--- src/rtl/nrzi_stuff_encoder_if.sv ---
// nrzi_stuff_encoder_if: serializer-side handshake and line outputs of the NRZI bit-stuffing encoder.
interface nrzi_stuff_encoder_if;
  logic en;
  logic pulse;
  logic data_bit;
  logic data_valid;
  logic data_ready;
  logic encoded_bit;
  logic stuffing;
  logic underrun;
  modport master (
    output en, pulse, data_bit, data_valid,
    input  data_ready, encoded_bit, stuffing, underrun
  );
  modport slave (
    input  en, pulse, data_bit, data_valid,
    output data_ready, encoded_bit, stuffing, underrun
  );
endinterface

--- src/rtl/nrzi_stuff_encoder.sv ---
// nrzi_stuff_encoder: USB bit stuffing (forced 0 after STUFF_LEN ones) followed by NRZI line encoding.
module nrzi_stuff_encoder #(
  parameter int STUFF_LEN = 6
) (
  input  logic                 clk,
  input  logic                 nRST,
  nrzi_stuff_encoder_if.slave  bus
);
  localparam int CW = $clog2(STUFF_LEN + 1);
  typedef enum logic [1:0] {IDLE, SEND, STUFF} state_t;
  state_t        r_state, w_state_n;
  logic [CW-1:0] r_cnt, w_cnt_n, w_inc;
  logic          r_enc, w_enc_n;
  logic          r_stuff, w_stuff_n;
  logic          r_under, w_under_n;
  assign w_inc           = r_cnt + CW'(1);
  assign bus.data_ready  = bus.en & bus.pulse & (r_state == SEND);
  assign bus.encoded_bit = r_enc;
  assign bus.stuffing    = r_stuff;
  assign bus.underrun    = r_under;
  always_ff @(posedge clk or negedge nRST) begin
    if (!nRST) begin
      r_state <= IDLE;
      r_cnt   <= '0;
      r_enc   <= 1'b1;
      r_stuff <= 1'b0;
      r_under <= 1'b0;
    end else begin
      r_state <= w_state_n;
      r_cnt   <= w_cnt_n;
      r_enc   <= w_enc_n;
      r_stuff <= w_stuff_n;
      r_under <= w_under_n;
    end
  end
  // Disable wins over everything, including a pending stuff bit.
  always_comb begin
    w_state_n = r_state;
    w_cnt_n   = r_cnt;
    w_enc_n   = r_enc;
    w_stuff_n = r_stuff;
    w_under_n = 1'b0;
    if (!bus.en || r_state == IDLE) begin
      w_state_n = bus.en ? SEND : IDLE;
      w_cnt_n   = '0;
      w_enc_n   = 1'b1;
      w_stuff_n = 1'b0;
    end else if (bus.pulse) begin
      if (r_state == STUFF) begin
        w_state_n = SEND;
        w_cnt_n   = '0;
        w_enc_n   = ~r_enc;
        w_stuff_n = 1'b1;
      end else begin
        w_stuff_n = 1'b0;
        if (!bus.data_valid) begin
          w_under_n = 1'b1;
        end else if (!bus.data_bit) begin
          w_enc_n = ~r_enc;
          w_cnt_n = '0;
        end else begin
          w_cnt_n   = w_inc;
          w_state_n = (w_inc == CW'(STUFF_LEN)) ? STUFF : SEND;
        end
      end
    end
  end
endmodule

--- src/flat_wrapper.sv ---
// flat-port wrapper written by rule: the top's interface ports become plain ports
module nrzi_stuff_encoder_flat 
#(
  parameter int STUFF_LEN = 6
)
  (clk, nRST, bus_en, bus_pulse, bus_data_bit, bus_data_valid, bus_data_ready, bus_encoded_bit, bus_stuffing, bus_underrun);
  nrzi_stuff_encoder_if bus_i ();
  input  logic clk;
  input  logic nRST;
  input wire logic [$bits(bus_i.en)-1:0] bus_en;
  input wire logic [$bits(bus_i.pulse)-1:0] bus_pulse;
  input wire logic [$bits(bus_i.data_bit)-1:0] bus_data_bit;
  input wire logic [$bits(bus_i.data_valid)-1:0] bus_data_valid;
  output wire logic [$bits(bus_i.data_ready)-1:0] bus_data_ready;
  output wire logic [$bits(bus_i.encoded_bit)-1:0] bus_encoded_bit;
  output wire logic [$bits(bus_i.stuffing)-1:0] bus_stuffing;
  output wire logic [$bits(bus_i.underrun)-1:0] bus_underrun;
  assign bus_i.en = bus_en;
  assign bus_i.pulse = bus_pulse;
  assign bus_i.data_bit = bus_data_bit;
  assign bus_i.data_valid = bus_data_valid;
  assign bus_data_ready = bus_i.data_ready;
  assign bus_encoded_bit = bus_i.encoded_bit;
  assign bus_stuffing = bus_i.stuffing;
  assign bus_underrun = bus_i.underrun;
  nrzi_stuff_encoder #(.STUFF_LEN(STUFF_LEN)) u_core (.clk(clk), .nRST(nRST), .bus(bus_i));
endmodule
--- config.mk ---
export PLATFORM = asap7
export DESIGN_NAME = nrzi_stuff_encoder_flat
export DESIGN_NICKNAME = d
export VERILOG_FILES = /design/src/rtl/nrzi_stuff_encoder_if.sv /design/src/rtl/nrzi_stuff_encoder.sv /design/src/flat_wrapper.sv
export SDC_FILE = /design/constraint.sdc
export NUM_CORES = 1
export LEC_CHECK = 0
export ABC_AREA = 1
export BUFFER_PORTS_ARGS = -buffer_cell BUFx4_ASAP7_75t_R
export CORE_MARGIN = 3
export CORE_UTILIZATION = 40
export CORNER = TC
export DETAILED_ROUTE_END_ITERATION = 7
export SYNTH_ARGS = -nofsm -noshare
export SYNTH_HDL_FRONTEND = slang
export SYNTH_SLANG_ARGS = --single-unit
--- constraint.sdc ---
# times in ps, capacitances in fF
create_clock -name clk -period 210 [get_ports clk]
set_clock_uncertainty 5 [all_clocks]
set_input_delay 10.5 -clock clk [delete_from_list [all_inputs] [get_ports clk]]
set_output_delay 10.5 -clock clk [all_outputs]
set_load 10 [all_outputs]
## Yosys cells after proc, flatten, opt, wreduce, memory -nomap -nowiden

Cells that the tools add are included.

| operators by class | value |
|---|---|
| $add $sub $neg | 1 |
| equality and inequality tests | 4 |
| multiplexer cells | 24 |
| bitwise operators | 3 |
| reductions and logical operators | 9 |

Operators with widths:

| kind | count |
|---|---|
| $mux 3 | 5 |
| $mux 1 | 13 |
| $mux 2 | 6 |
| $reduce_and 3->1 | 2 |
| $reduce_bool 3->1 | 2 |
| $add 3x1->3 const B | 1 |
| $eq 3x3->1 const B | 1 |
| $ne 3x1->1 const B | 1 |
| $and 1x1->1 | 2 |
| $eq 2x1->1 const B | 1 |
| $eq 2x2->1 const B | 1 |
| $logic_not 2->1 | 1 |
| $reduce_and 2->1 | 1 |
| $reduce_bool 2->1 | 1 |
| $logic_not 1->1 | 1 |
| $logic_or 1x1->1 | 1 |
| $not 1->1 | 1 |

| word-level totals | value |
|---|---|
| bits in registers | 8 |

## Longest topological paths before layout

Gate-level depths: netlist of run 1.

| depth | value |
|---|---|
| word-level depth | 8 |
| gate-level depth with buffers | 7 |
| mapped depth without buffers | 6 |

## Least setup slack after synthesis of run 1

No wires, ideal clock.

| timing path | value |
|---|---|
| path kind | register -> register |
| from | register u_core.r_state[0] |
| to | register u_core.r_cnt[0] |
| library setup time | 27.2 ps |
| arrival | 170.1 ps |
| required time | 177.8 ps |
| slack | 7.7 ps |
| stages on the path, launching flop included | 8 |
| buffers on the path | 1 |
| cells stage by stage | DFFASRHQNx1 > BUFx6f > INVx2 > NAND2x2 > NOR2x2 > INVx1 > NAND2x1 > OAI21x1 |

| between the ends | value |
|---|---|
| word-level cells in the longest chain between the ends | 4 |

Ends and longest elaborated chain:

| item | RTL line | source |
|---|---|---|
| from (decl) | nrzi_stuff_encoder.sv:11 | `state_t r_state, w_state_n;` |
| from (signal assigned) | nrzi_stuff_encoder.sv:29 | `r_state <= w_state_n;` |
| $eq 2x2->1 or $logic_not 2->1 (tied branches) | nrzi_stuff_encoder.sv:49, nrzi_stuff_encoder.sv:43 |  |
| $mux 3 or $logic_or 1x1->1 (tied branches) | nrzi_stuff_encoder.sv:49, nrzi_stuff_encoder.sv:43 |  |
| $mux 3, or another cell as far along | nrzi_stuff_encoder.sv:48 | `end else if (bus.pulse) begin` |
| $mux 3 or $reduce_and 2->1 (tied branches) | n/a |  |
| to (signal assigned) | nrzi_stuff_encoder.sv:30 | `r_cnt <= w_cnt_n;` |
| to (decl) | nrzi_stuff_encoder.sv:12 | `logic [CW-1:0] r_cnt, w_cnt_n, w_inc;` |

Several ways; a longest one is shown, not always the timed one. The select of a mux whose other input is x is not followed.
A chain may end at the register's enable or synchronous reset.

## Final worst setup path of run 1

| timing path | value |
|---|---|
| from | register u_core.r_state[0] |
| to | register u_core.r_cnt[1] |

Same word-level chain as after synthesis.

==> out/results.txt, run 1 <==
Ports - 10
placed insts - 121
Fin Hold WS - 1.57 ps
clock period minus worst slack - 202 ps
CTS Sinks - 8
Final Hold Viols - 0
Clk Tree Root Cell - BUFx2
gpl congestion - 0.494
CTS tree - done
Final Cell Area - 12.3 um^2
pin count of the biggest net entering global routing - 9
HPWL Detailed - 146 um
IO buf count - 9
share of layout cells above drive strength 1 - 33.0%
part of the power in the clock network - 25.4%
Pint - 0.0000666 W
M4 Wirelength - 15 um
register share of total power - 30.8%
TritonCTS buffer count - 3
post-synth top area cell - DFFASRHQNx1
Die Area - 114 um^2
Mean Syn Cell Area - 0.129 um^2
LEAKAGE - 9.18 nW
fin util - 61.5%
CP delay by family, top - flip-flops
Worst slew margin - 84.6%
Die Ht - 10.7 um
most common cell after layout, fill and taps aside - OAI21x1
Worst Tran Pin Value - 49.1 ps
WP data arrival - 217 ps
max cap viols - 0
Layout Cells excl Fill - 132
drc violations - 0
critical path class - reg -> reg
Yosys top cell area share - 34.5%
Final Max Tran Viols - 0
Reg2Reg Launch Point - u_core.r_state[0]$_DFFE_PN0P_
CP endpoint kind - register
CP max stage cell - DFFASRHQNx1
Post-Syn Instances - 68
P&R area growth vs syn - 40.3%
first-pass GRT wire length - 287 um
# H-tree levels - 1
crit path launch type - register
Hold WC Path Type - in -> async
row cnt - 16
clock slew at reported path FFs - 15 ps
Avg WL per Cell - 1.30 um
Syn Std Cell Area - 8.79 um^2
DP Area - 11.4 um^2
vias in the first global route - 647
register bit total from synthesis - 8
vias per inst - 5.09
crit-path cells - BUFx3 > INVx3 > NAND2x2 > NOR2x2 > INVx1 > NAND2x1 > OAI21x1
Fmax achieved - 4950 MHz
Worst Setup SP - u_core.r_state[0]$_DFFE_PN0P_
wl on M2 - 71 um
die width - 10.7 um
outcome - complete, no violations
distinct cell type count after synthesis - 19
CP bufs+invs - 3
Core Box Area - 20.1 um^2
Gate power share - 43.8%
global-route usage over all layers - 2.00%
drt first-iter violations - 5
CP Max Fanout - 5
DR vias - 672
commonest non-fill, non-tap cells in the layout - OAI21x1 (13), INVx1 (12), BUFx3 (10)
Psw - 0.0000475 W
sequential element share of the synthesized area - 34.5%
final setup vio count - 0
period utilisation layout - 96.2%
sw frac - 41.6%
Ys Warns - 1
deepest clock path buffer count - 2
Peak VDD IR - 2.59 mV
Power Dens Cells - 9250 nW/um^2
Detail Route M3 WL - 73 um
initial core utilization - 43.8%
number of antenna diodes - 0
Routed Wire Length - 171 um
main area contributors after synthesis - DFFASRHQNx1 (34%), OAI21x1 (17%), NAND2x1 (10%), INVx1 (6.0%), NAND3x1 (5.5%)
gr ovfl total - 0
RSZ-0062 raised after global routing - false
post-layout net count - 108
drt pass-1 iters - 2
post-route ant nets - 0
Worst path max stage delay - 63 ps
Critical Path RT - 225 ps
latest clock arrival within the worst-skew pair - 37 ps
==> worst min-delay path, delay by kind of cell <==
kind     cells  cell delay (ps)
buf+inv      3               63
==> what timing repair did <==
item                                    in CTS  in global routing
hold endpoints to repair                     9                  0
gates cloned                                 0                  0
resized for setup                            0                  2
hold buffers                                 3                  0
setup buffers                                3                  2
pin swaps                                    1                  4
endpoints found under the setup margin       5                  5
==> worst paths after layout <==
| kind | end | slack [ps] | cells past startpoint |
|---|---|---|---|
| hold reg to reg | u_core.bus.stuffing$_DFFE_PN0P_ | 65 | 2 |
| setup / recovery | u_core.r_cnt[1]$_DFFE_PN0P_ | 8 | 7 |
| hold / removal | u_core.bus.underrun$_DFF_PN0_ | 2 | 3 |
| min in group clk | u_core.r_state[0]$_DFFE_PN0P_ | 3 | 3 |
| max in group asynchronous | u_core.bus.encoded_bit$_DFFE_PN1P_ | 169 | 3 |
| setup reg to reg | u_core.r_cnt[1]$_DFFE_PN0P_ | 8 | 7 |
==> state kept, by name, summed over array words and instances, names as in the netlist <==
signal	count
u_core.bus.encoded_bit	1
u_core.bus.stuffing	1
u_core.bus.underrun	1
u_core.r_cnt	3
u_core.r_state	2
==> power by group through the flow <==
| stage | combinational [W] | sequential, W | clock, W |
|---|---|---|---|
| 2_1_floorplan | 0.0000333 | 0.0000354 | 0 |
| 3_3_place_gp | 0.0000442 | 0.0000367 | 0 |
| 6_report | 0.0000500 | 0.0000351 | 0.0000290 |
| 3_5_place_dp | 0.0000442 | 0.0000369 | 0 |
| 5_1_grt | 0.0000524 | 0.0000353 | 0.0000306 |
| 4_1_cts | 0.0000480 | 0.0000351 | 0.0000292 |
==> cell type report <==
type	count	area, um^2
clock buffers	3	0.219
fillers	119	7.73
inverters	14	0.685
multi-input cells	44	4.96
flip-flops and latches	8	3.03
well taps	32	0.933
tie cells	8	0.350
repair buffers	23	2.16
==> metal layers <==
metal | track usage [%] | vias up | part of all wire [%]
M1 | - | 273 | -
M2 | 4.47 | 371 | 42
M3 | 3.06 | 21 | 43
M4 | 0.891 | 7 | 8.8
M5 | 1.55 | 0 | 7.0
M6 | 0 | 0 | 0
M7 | 0 | - | 0
==> synthesized netlist by cell type, drive strengths merged <==
library cell	instances
INV	14
OAI21	13
NAND2	11
DFFASRHQN	8
NOR2	6
AND3	3
NAND3	3
AOI211	2
AOI21	2
AND4	1
AO21	1
BUF	1
OA21	1
TIEHI	1
XOR2	1
==> cell families after synthesis <==
kind of cell | after synthesis | share of synthesized area [%]
simple gates | 24 | 27.9
compound gates | 19 | 26.0
buf+inv | 15 | 9.29
flops | 8 | 34.5
xor+xnor | 1 | 1.82
other cells | 1 | 0.498
==> per-stage QoR <==
| stage | setup WS [ps] | total power, W | TNS (ps) |
|---|---|---|---|
| after floorplan | 7.67 | 0.0000687 | 0 |
| after global placement | -3.93 | 0.0000810 | -9.43 |
| after detailed placement | -9.68 | 0.0000811 | -31.8 |
| after CTS | 3.46 | 0.000112 | 0 |
| after global routing | 0.505 | 0.000118 | 0 |
| final | 7.88 | 0.000114 | 0 |
(Power assumes the default switching activity.)
==> run 2, diff against run 1 <==
--- a/config.mk
+++ b/config.mk
@@ -7,10 +7,14 @@
 export LEC_CHECK = 0
 export ABC_AREA = 1
 export BUFFER_PORTS_ARGS = -buffer_cell BUFx4_ASAP7_75t_R
+export CELL_PAD_IN_SITES_DETAIL_PLACEMENT = 2
+export CELL_PAD_IN_SITES_GLOBAL_PLACEMENT = 2
 export CORE_MARGIN = 3
-export CORE_UTILIZATION = 40
+export CORE_UTILIZATION = 36
 export CORNER = TC
 export DETAILED_ROUTE_END_ITERATION = 7
+export PLACE_DENSITY_LB_ADDON = 0.1
+export RECOVER_POWER = 25
 export SYNTH_ARGS = -nofsm -noshare
 export SYNTH_HDL_FRONTEND = slang
 export SYNTH_SLANG_ARGS = --single-unit
==> run 2 against run 1 <==
The flow now finishes with violations (negative setup slack). Die area grew 4.8%. Clock-buffer cell count is the same. Global-route usage grew 0.46 points. First-iteration DRC count grew 20%. Sequential power shrank 2%.
==> out/results.txt, run 2 (synthesized netlist as in run 1, its figures left out) <==
outcome - finished, violations left
failing checks - negative setup slack
period utilisation layout - 101%
die width - 10.9 um
top flop regs - u_core.r_cnt (3), u_core.r_state (2)
drt pass-1 iters - 2
vias per inst - 5.10
placed insts - 124
P&R area growth vs syn - 43.6%
latest clock arrival within the worst-skew pair - 38 ps
TritonCTS buffer count - 3
largest reg by FF count - u_core.r_cnt
CP Max Fanout - 6
Final Cell Area - 12.6 um^2
RSZ-0062 raised after global routing - true
clock period minus worst slack - 212 ps
Die Ht - 10.9 um
post-place setup slack - 2.34 ps
Core Box Area - 22.6 um^2
initial core utilization - 39.0%
gr ovfl total - 0
Layout fillers - 166
Routed Wire Length - 255 um
WP data arrival - 226 ps
LEAKAGE - 9.54 nW
Die Area - 120 um^2
row cnt - 17
IO buf count - 9
gpl congestion - 0.477
CP endpoint kind - register
Worst Tran Pin Value - 53.3 ps
Final Max Tran Viols - 0
Avg WL per Cell - 1.89 um
DR vias - 689
# H-tree levels - 1
clock slew at reported path FFs - 18 ps
Hold WC Path Type - in -> async
first-pass GRT wire length - 368 um
crit path launch type - register
vias in the first global route - 703
most common cell after layout, fill and taps aside - OAI21x1
number of antenna diodes - 0
pin count of the biggest net entering global routing - 9
Ports - 10
CTS Sinks - 8
final setup vio count - 3
DP Area - 11.6 um^2
Fin Setup TNS - -3.86 ps
global-route usage over all layers - 2.46%
critical path class - reg -> reg
post-layout net count - 109
HPWL Detailed - 187 um
post-route ant nets - 0
fin util - 56.0%
share of layout cells above drive strength 1 - 33.7%
Layout Cells excl Fill - 135
Clk Tree Root Cell - BUFx2
Fmax achieved - 4720 MHz
max cap viols - 0
commonest non-fill, non-tap cells in the layout - OAI21x1 (13), INVx1 (12), NAND2x1 (10)
drt first-iter violations - 6
max reg flops - 3
Critical Path RT - 224 ps
Worst slew margin - 83.3%
deepest clock path buffer count - 2
Final WS setup - -1.90 ps
Final Hold Viols - 0
Power Dens Cells - 9640 nW/um^2
drc violations - 0
CTS tree - done
Peak VDD IR - 3.60 mV
run 2: changes by cell type in the layout (fill, tap and decap cells not counted), sizes merged:
cell,previous run,this run
BUF,26,27
run 2: worst paths after layout:
path | start | end | slack (ps) | depth (start not counted)
max | u_core.r_state[0]$_DFFE_PN0P_ | u_core.r_cnt[2]$_DFFE_PN0P_ | -2 | 6
min | nRST | u_core.bus.underrun$_DFF_PN0_ | 1 | 3
max reg2reg | u_core.r_state[0]$_DFFE_PN0P_ | u_core.r_cnt[2]$_DFFE_PN0P_ | -2 | 6
min reg2reg | u_core.bus.stuffing$_DFFE_PN0P_ | u_core.bus.stuffing$_DFFE_PN0P_ | 65 | 2
max in group asynchronous | nRST | u_core.bus.encoded_bit$_DFFE_PN1P_ | 168 | 3
min in group clk | bus_en | u_core.r_state[0]$_DFFE_PN0P_ | 4 | 3
run 2: what timing repair did:
action,4_1_cts,5_1_grt
cloned,0,0
setup buffers,2,3
hold buffers,3,0
pin swaps,4,3
gates resized for setup,5,0
endpoints found under the setup margin,1,7
hold endpoints to repair,9,0
run 2: stage by stage:
step	power [W]	hold WS (ps)
floorplan	0.0000687	-21.2
global placement	0.0000829	8.13
detailed placement	0.0000837	8.09
CTS	0.000118	1.08
global route	0.000125	0.191
finish	0.000122	1.04
run 2: report_power, final:
part | switching (W) | total (W) | internal (W) | leakage (nW)
sequential | 0.00000150 | 0.0000345 | 0.0000330 | 1.24
combinational | 0.0000341 | 0.0000559 | 0.0000219 | 8.10
clock | 0.0000166 | 0.0000313 | 0.0000147 | 0.205
run 2: layout make-up:
cell class / instances / area [um^2] / share of cell area, %
multi-input combinational: 44 / 4.96 / 39.3
tie: 8 / 0.350 / 2.77
sequential: 8 / 3.03 / 24.0
timing repair buffer: 24 / 2.41 / 19.1
tap: 34 / 0.991 / 7.85
inverter: 14 / 0.671 / 5.31
clock buffer: 3 / 0.219 / 1.73
run 2: per-layer routing:
| metal | GRT usage [%] | wire (um) | vias up |
|---|---|---|---|
| M2 | 5.15 | 113 | 384 |
| M7 | 0 | 0 | - |
| M4 | 0.854 | 18 | 6 |
| M6 | 0 | 0 | 0 |
| M1 | - | - | 275 |
| M5 | 1.13 | 10 | 0 |
| M3 | 4.81 | 114 | 24 |
run 2: critical path, stage by stage (launching register included):
cell         delay (ps)
DFFASRHQNx1          63
BUFx6f               27
BUFx6f               19
AOI211x1             26
BUFx6f               29
OAI21x1              13
OAI21x1              10
==> run 3, diff against run 2 <==
--- a/config.mk
+++ b/config.mk
@@ -15,6 +15,7 @@
 export DETAILED_ROUTE_END_ITERATION = 7
 export PLACE_DENSITY_LB_ADDON = 0.1
 export RECOVER_POWER = 25
+export SETUP_SLACK_MARGIN = 2.0
 export SYNTH_ARGS = -nofsm -noshare
 export SYNTH_HDL_FRONTEND = slang
 export SYNTH_SLANG_ARGS = --single-unit
==> run 3 against run 2 <==
The flow now finishes without violations. First-iteration DRC count shrank 67%. Clock-buffer cell count did not move. Combinational power barely moved. Cell count unchanged. Setup slack better by 4.5 ps. Fmax up 2.2%. Sequential power barely moved. Largest power group unchanged.
==> out/results.txt, run 3 (synthesized netlist as in run 1, its figures left out) <==
outcome - complete, no violations
IO buf count - 9
Ports - 10
Die Area - 120 um^2
Worst path max stage delay - 60 ps
crit path launch type - register
Final Max Tran Viols - 0
row cnt - 17
TritonCTS buffer count - 3
Routed Wire Length - 259 um
top flop regs - u_core.r_cnt (3), u_core.r_state (2)
Fin Hold WS - 2.91 ps
pin count of the biggest net entering global routing - 9
# H-tree levels - 1
die width - 10.9 um
Worst slew margin - 83.7%
HPWL Detailed - 187 um
fin util - 56.2%
RSZ-0062 raised after global routing - true
deepest clock path buffer count - 2
Worst Setup SP - u_core.r_state[0]$_DFFE_PN0P_
Critical Path RT - 225 ps
max cap viols - 0
Die Ht - 10.9 um
critical path class - reg -> reg
most used cell, CP - BUFx6f
CP endpoint kind - register
latest clock arrival within the worst-skew pair - 38 ps
post-layout net count - 109
drt pass-1 iters - 2
post-route ant nets - 0
Power Dens Cells - 9560 nW/um^2
CTS tree - done
commonest non-fill, non-tap cells in the layout - OAI21x1 (13), INVx1 (12), NAND2x1 (9)
max reg flops - 3
min-delay src - bus_en
Avg WL per Cell - 1.92 um
Fmax achieved - 4820 MHz
final setup vio count - 0
gpl congestion - 0.477
Reg2Reg Launch Point - u_core.r_state[0]$_DFFE_PN0P_
LEAKAGE - 9.56 nW
share of layout cells above drive strength 1 - 34.7%
drc violations - 0
Clk Tree Root Cell - BUFx2
CTS Sinks - 8
Final Hold Viols - 0
Worst Tran Pin Value - 52.0 ps
gr ovfl total - 0
vias in the first global route - 732
WP data arrival - 222 ps
most common cell after layout, fill and taps aside - OAI21x1
vias per inst - 5.23
global-route usage over all layers - 2.68%
CP Max Fanout - 6
period utilisation layout - 98.7%
CP max stage cell - DFFASRHQNx1
DR vias - 706
first-pass GRT wire length - 395 um
initial core utilization - 39.0%
Final WS setup - 2.64 ps
largest reg by FF count - u_core.r_cnt
Core Box Area - 22.6 um^2
Peak VDD IR - 2.52 mV
crit-path cells - BUFx6f > BUFx6f > AOI211x1 > BUFx6f > OAI21x1 > OAI21x1
Hold WC Path Type - in -> reg
number of antenna diodes - 0
drt first-iter violations - 2
post-place setup slack - 2.34 ps
clock slew at reported path FFs - 16 ps
P&R area growth vs syn - 44.1%
clock period minus worst slack - 207 ps
run 3: cell types whose count changed in the layout (fill, tap and decap cells not counted):
cell / before / now
BUFx2: 6 / 7
NAND2x1: 10 / 9
NAND2x2: 1 / 2
BUFx3: 9 / 8
run 3: worst max-delay path: cells and delay by family (launching register included):
family                 cells  cell delay [ps]
flip-flops                 1               60
buffers and inverters      3               73
AO/OA/AOI/OAI              3               48
run 3: repair_timing:
action	in CTS	in global routing
hold buffers	3	1
setup buffers	3	1
resized for setup	4	2
pin swaps	2	5
gates cloned	0	0
setup endpoints to repair	1	8
endpoints found under the hold margin	9	7
run 3: power by group:
group	leakage [nW]	switching (W)	total, W	internal [W]
Sequential	1.24	0.00000150	0.0000345	0.0000330
Combinational	8.12	0.0000344	0.0000559	0.0000215
Clock	0.205	0.0000160	0.0000306	0.0000146
Total	9.56	0.0000519	0.000121	0.0000692
run 3: area by class of cell:
cell class	instances	area (um^2)
Tap cell	34	0.991
Tie cell	8	0.350
Clock buffer	3	0.219
Multi-Input combinational cell	44	5.02
Timing Repair Buffer	24	2.39
Fill cell	177	9.89
Inverter	14	0.671
Sequential cell	8	3.03
run 3: routing by layer:
layer / vias up / wire (um) / GRT usage [%]
M1: 275 / - / -
M2: 393 / 99 / 5.24
M3: 30 / 128 / 5.45
M4: 8 / 20 / 0.822
M5: 0 / 10 / 1.46
M6: 0 / 0 / 0
M7: - / 0 / 0
run 3: path summary, 6_finish.rpt:
path | cells after the start | slack, ps | to
worst max register to register | 6 | 3 | u_core.r_cnt[2]$_DFFE_PN0P_
max in group asynchronous | 4 | 151 | u_core.bus.encoded_bit$_DFFE_PN1P_
worst min-delay path | 3 | 3 | u_core.r_state[0]$_DFFE_PN0P_
worst min register to register | 2 | 65 | u_core.bus.stuffing$_DFFE_PN0P_
worst max-delay path | 6 | 3 | u_core.r_cnt[2]$_DFFE_PN0P_
min in group asynchronous | 4 | 18 | u_core.r_state[1]$_DFFE_PN0P_
run 3: through the flow:
step / cells / instance area, um^2 / total power (W) / setup TNS [ps]
floorplan: 75 / 9.10 / 0.0000687 / 0
global placement: 124 / 11.6 / 0.0000829 / 0
detailed placement: 124 / 11.6 / 0.0000837 / 0
CTS: 133 / 12.4 / 0.000118 / 0
global route: 135 / 12.7 / 0.000126 / -3.61
finish: 135 / 12.7 / 0.000121 / 0
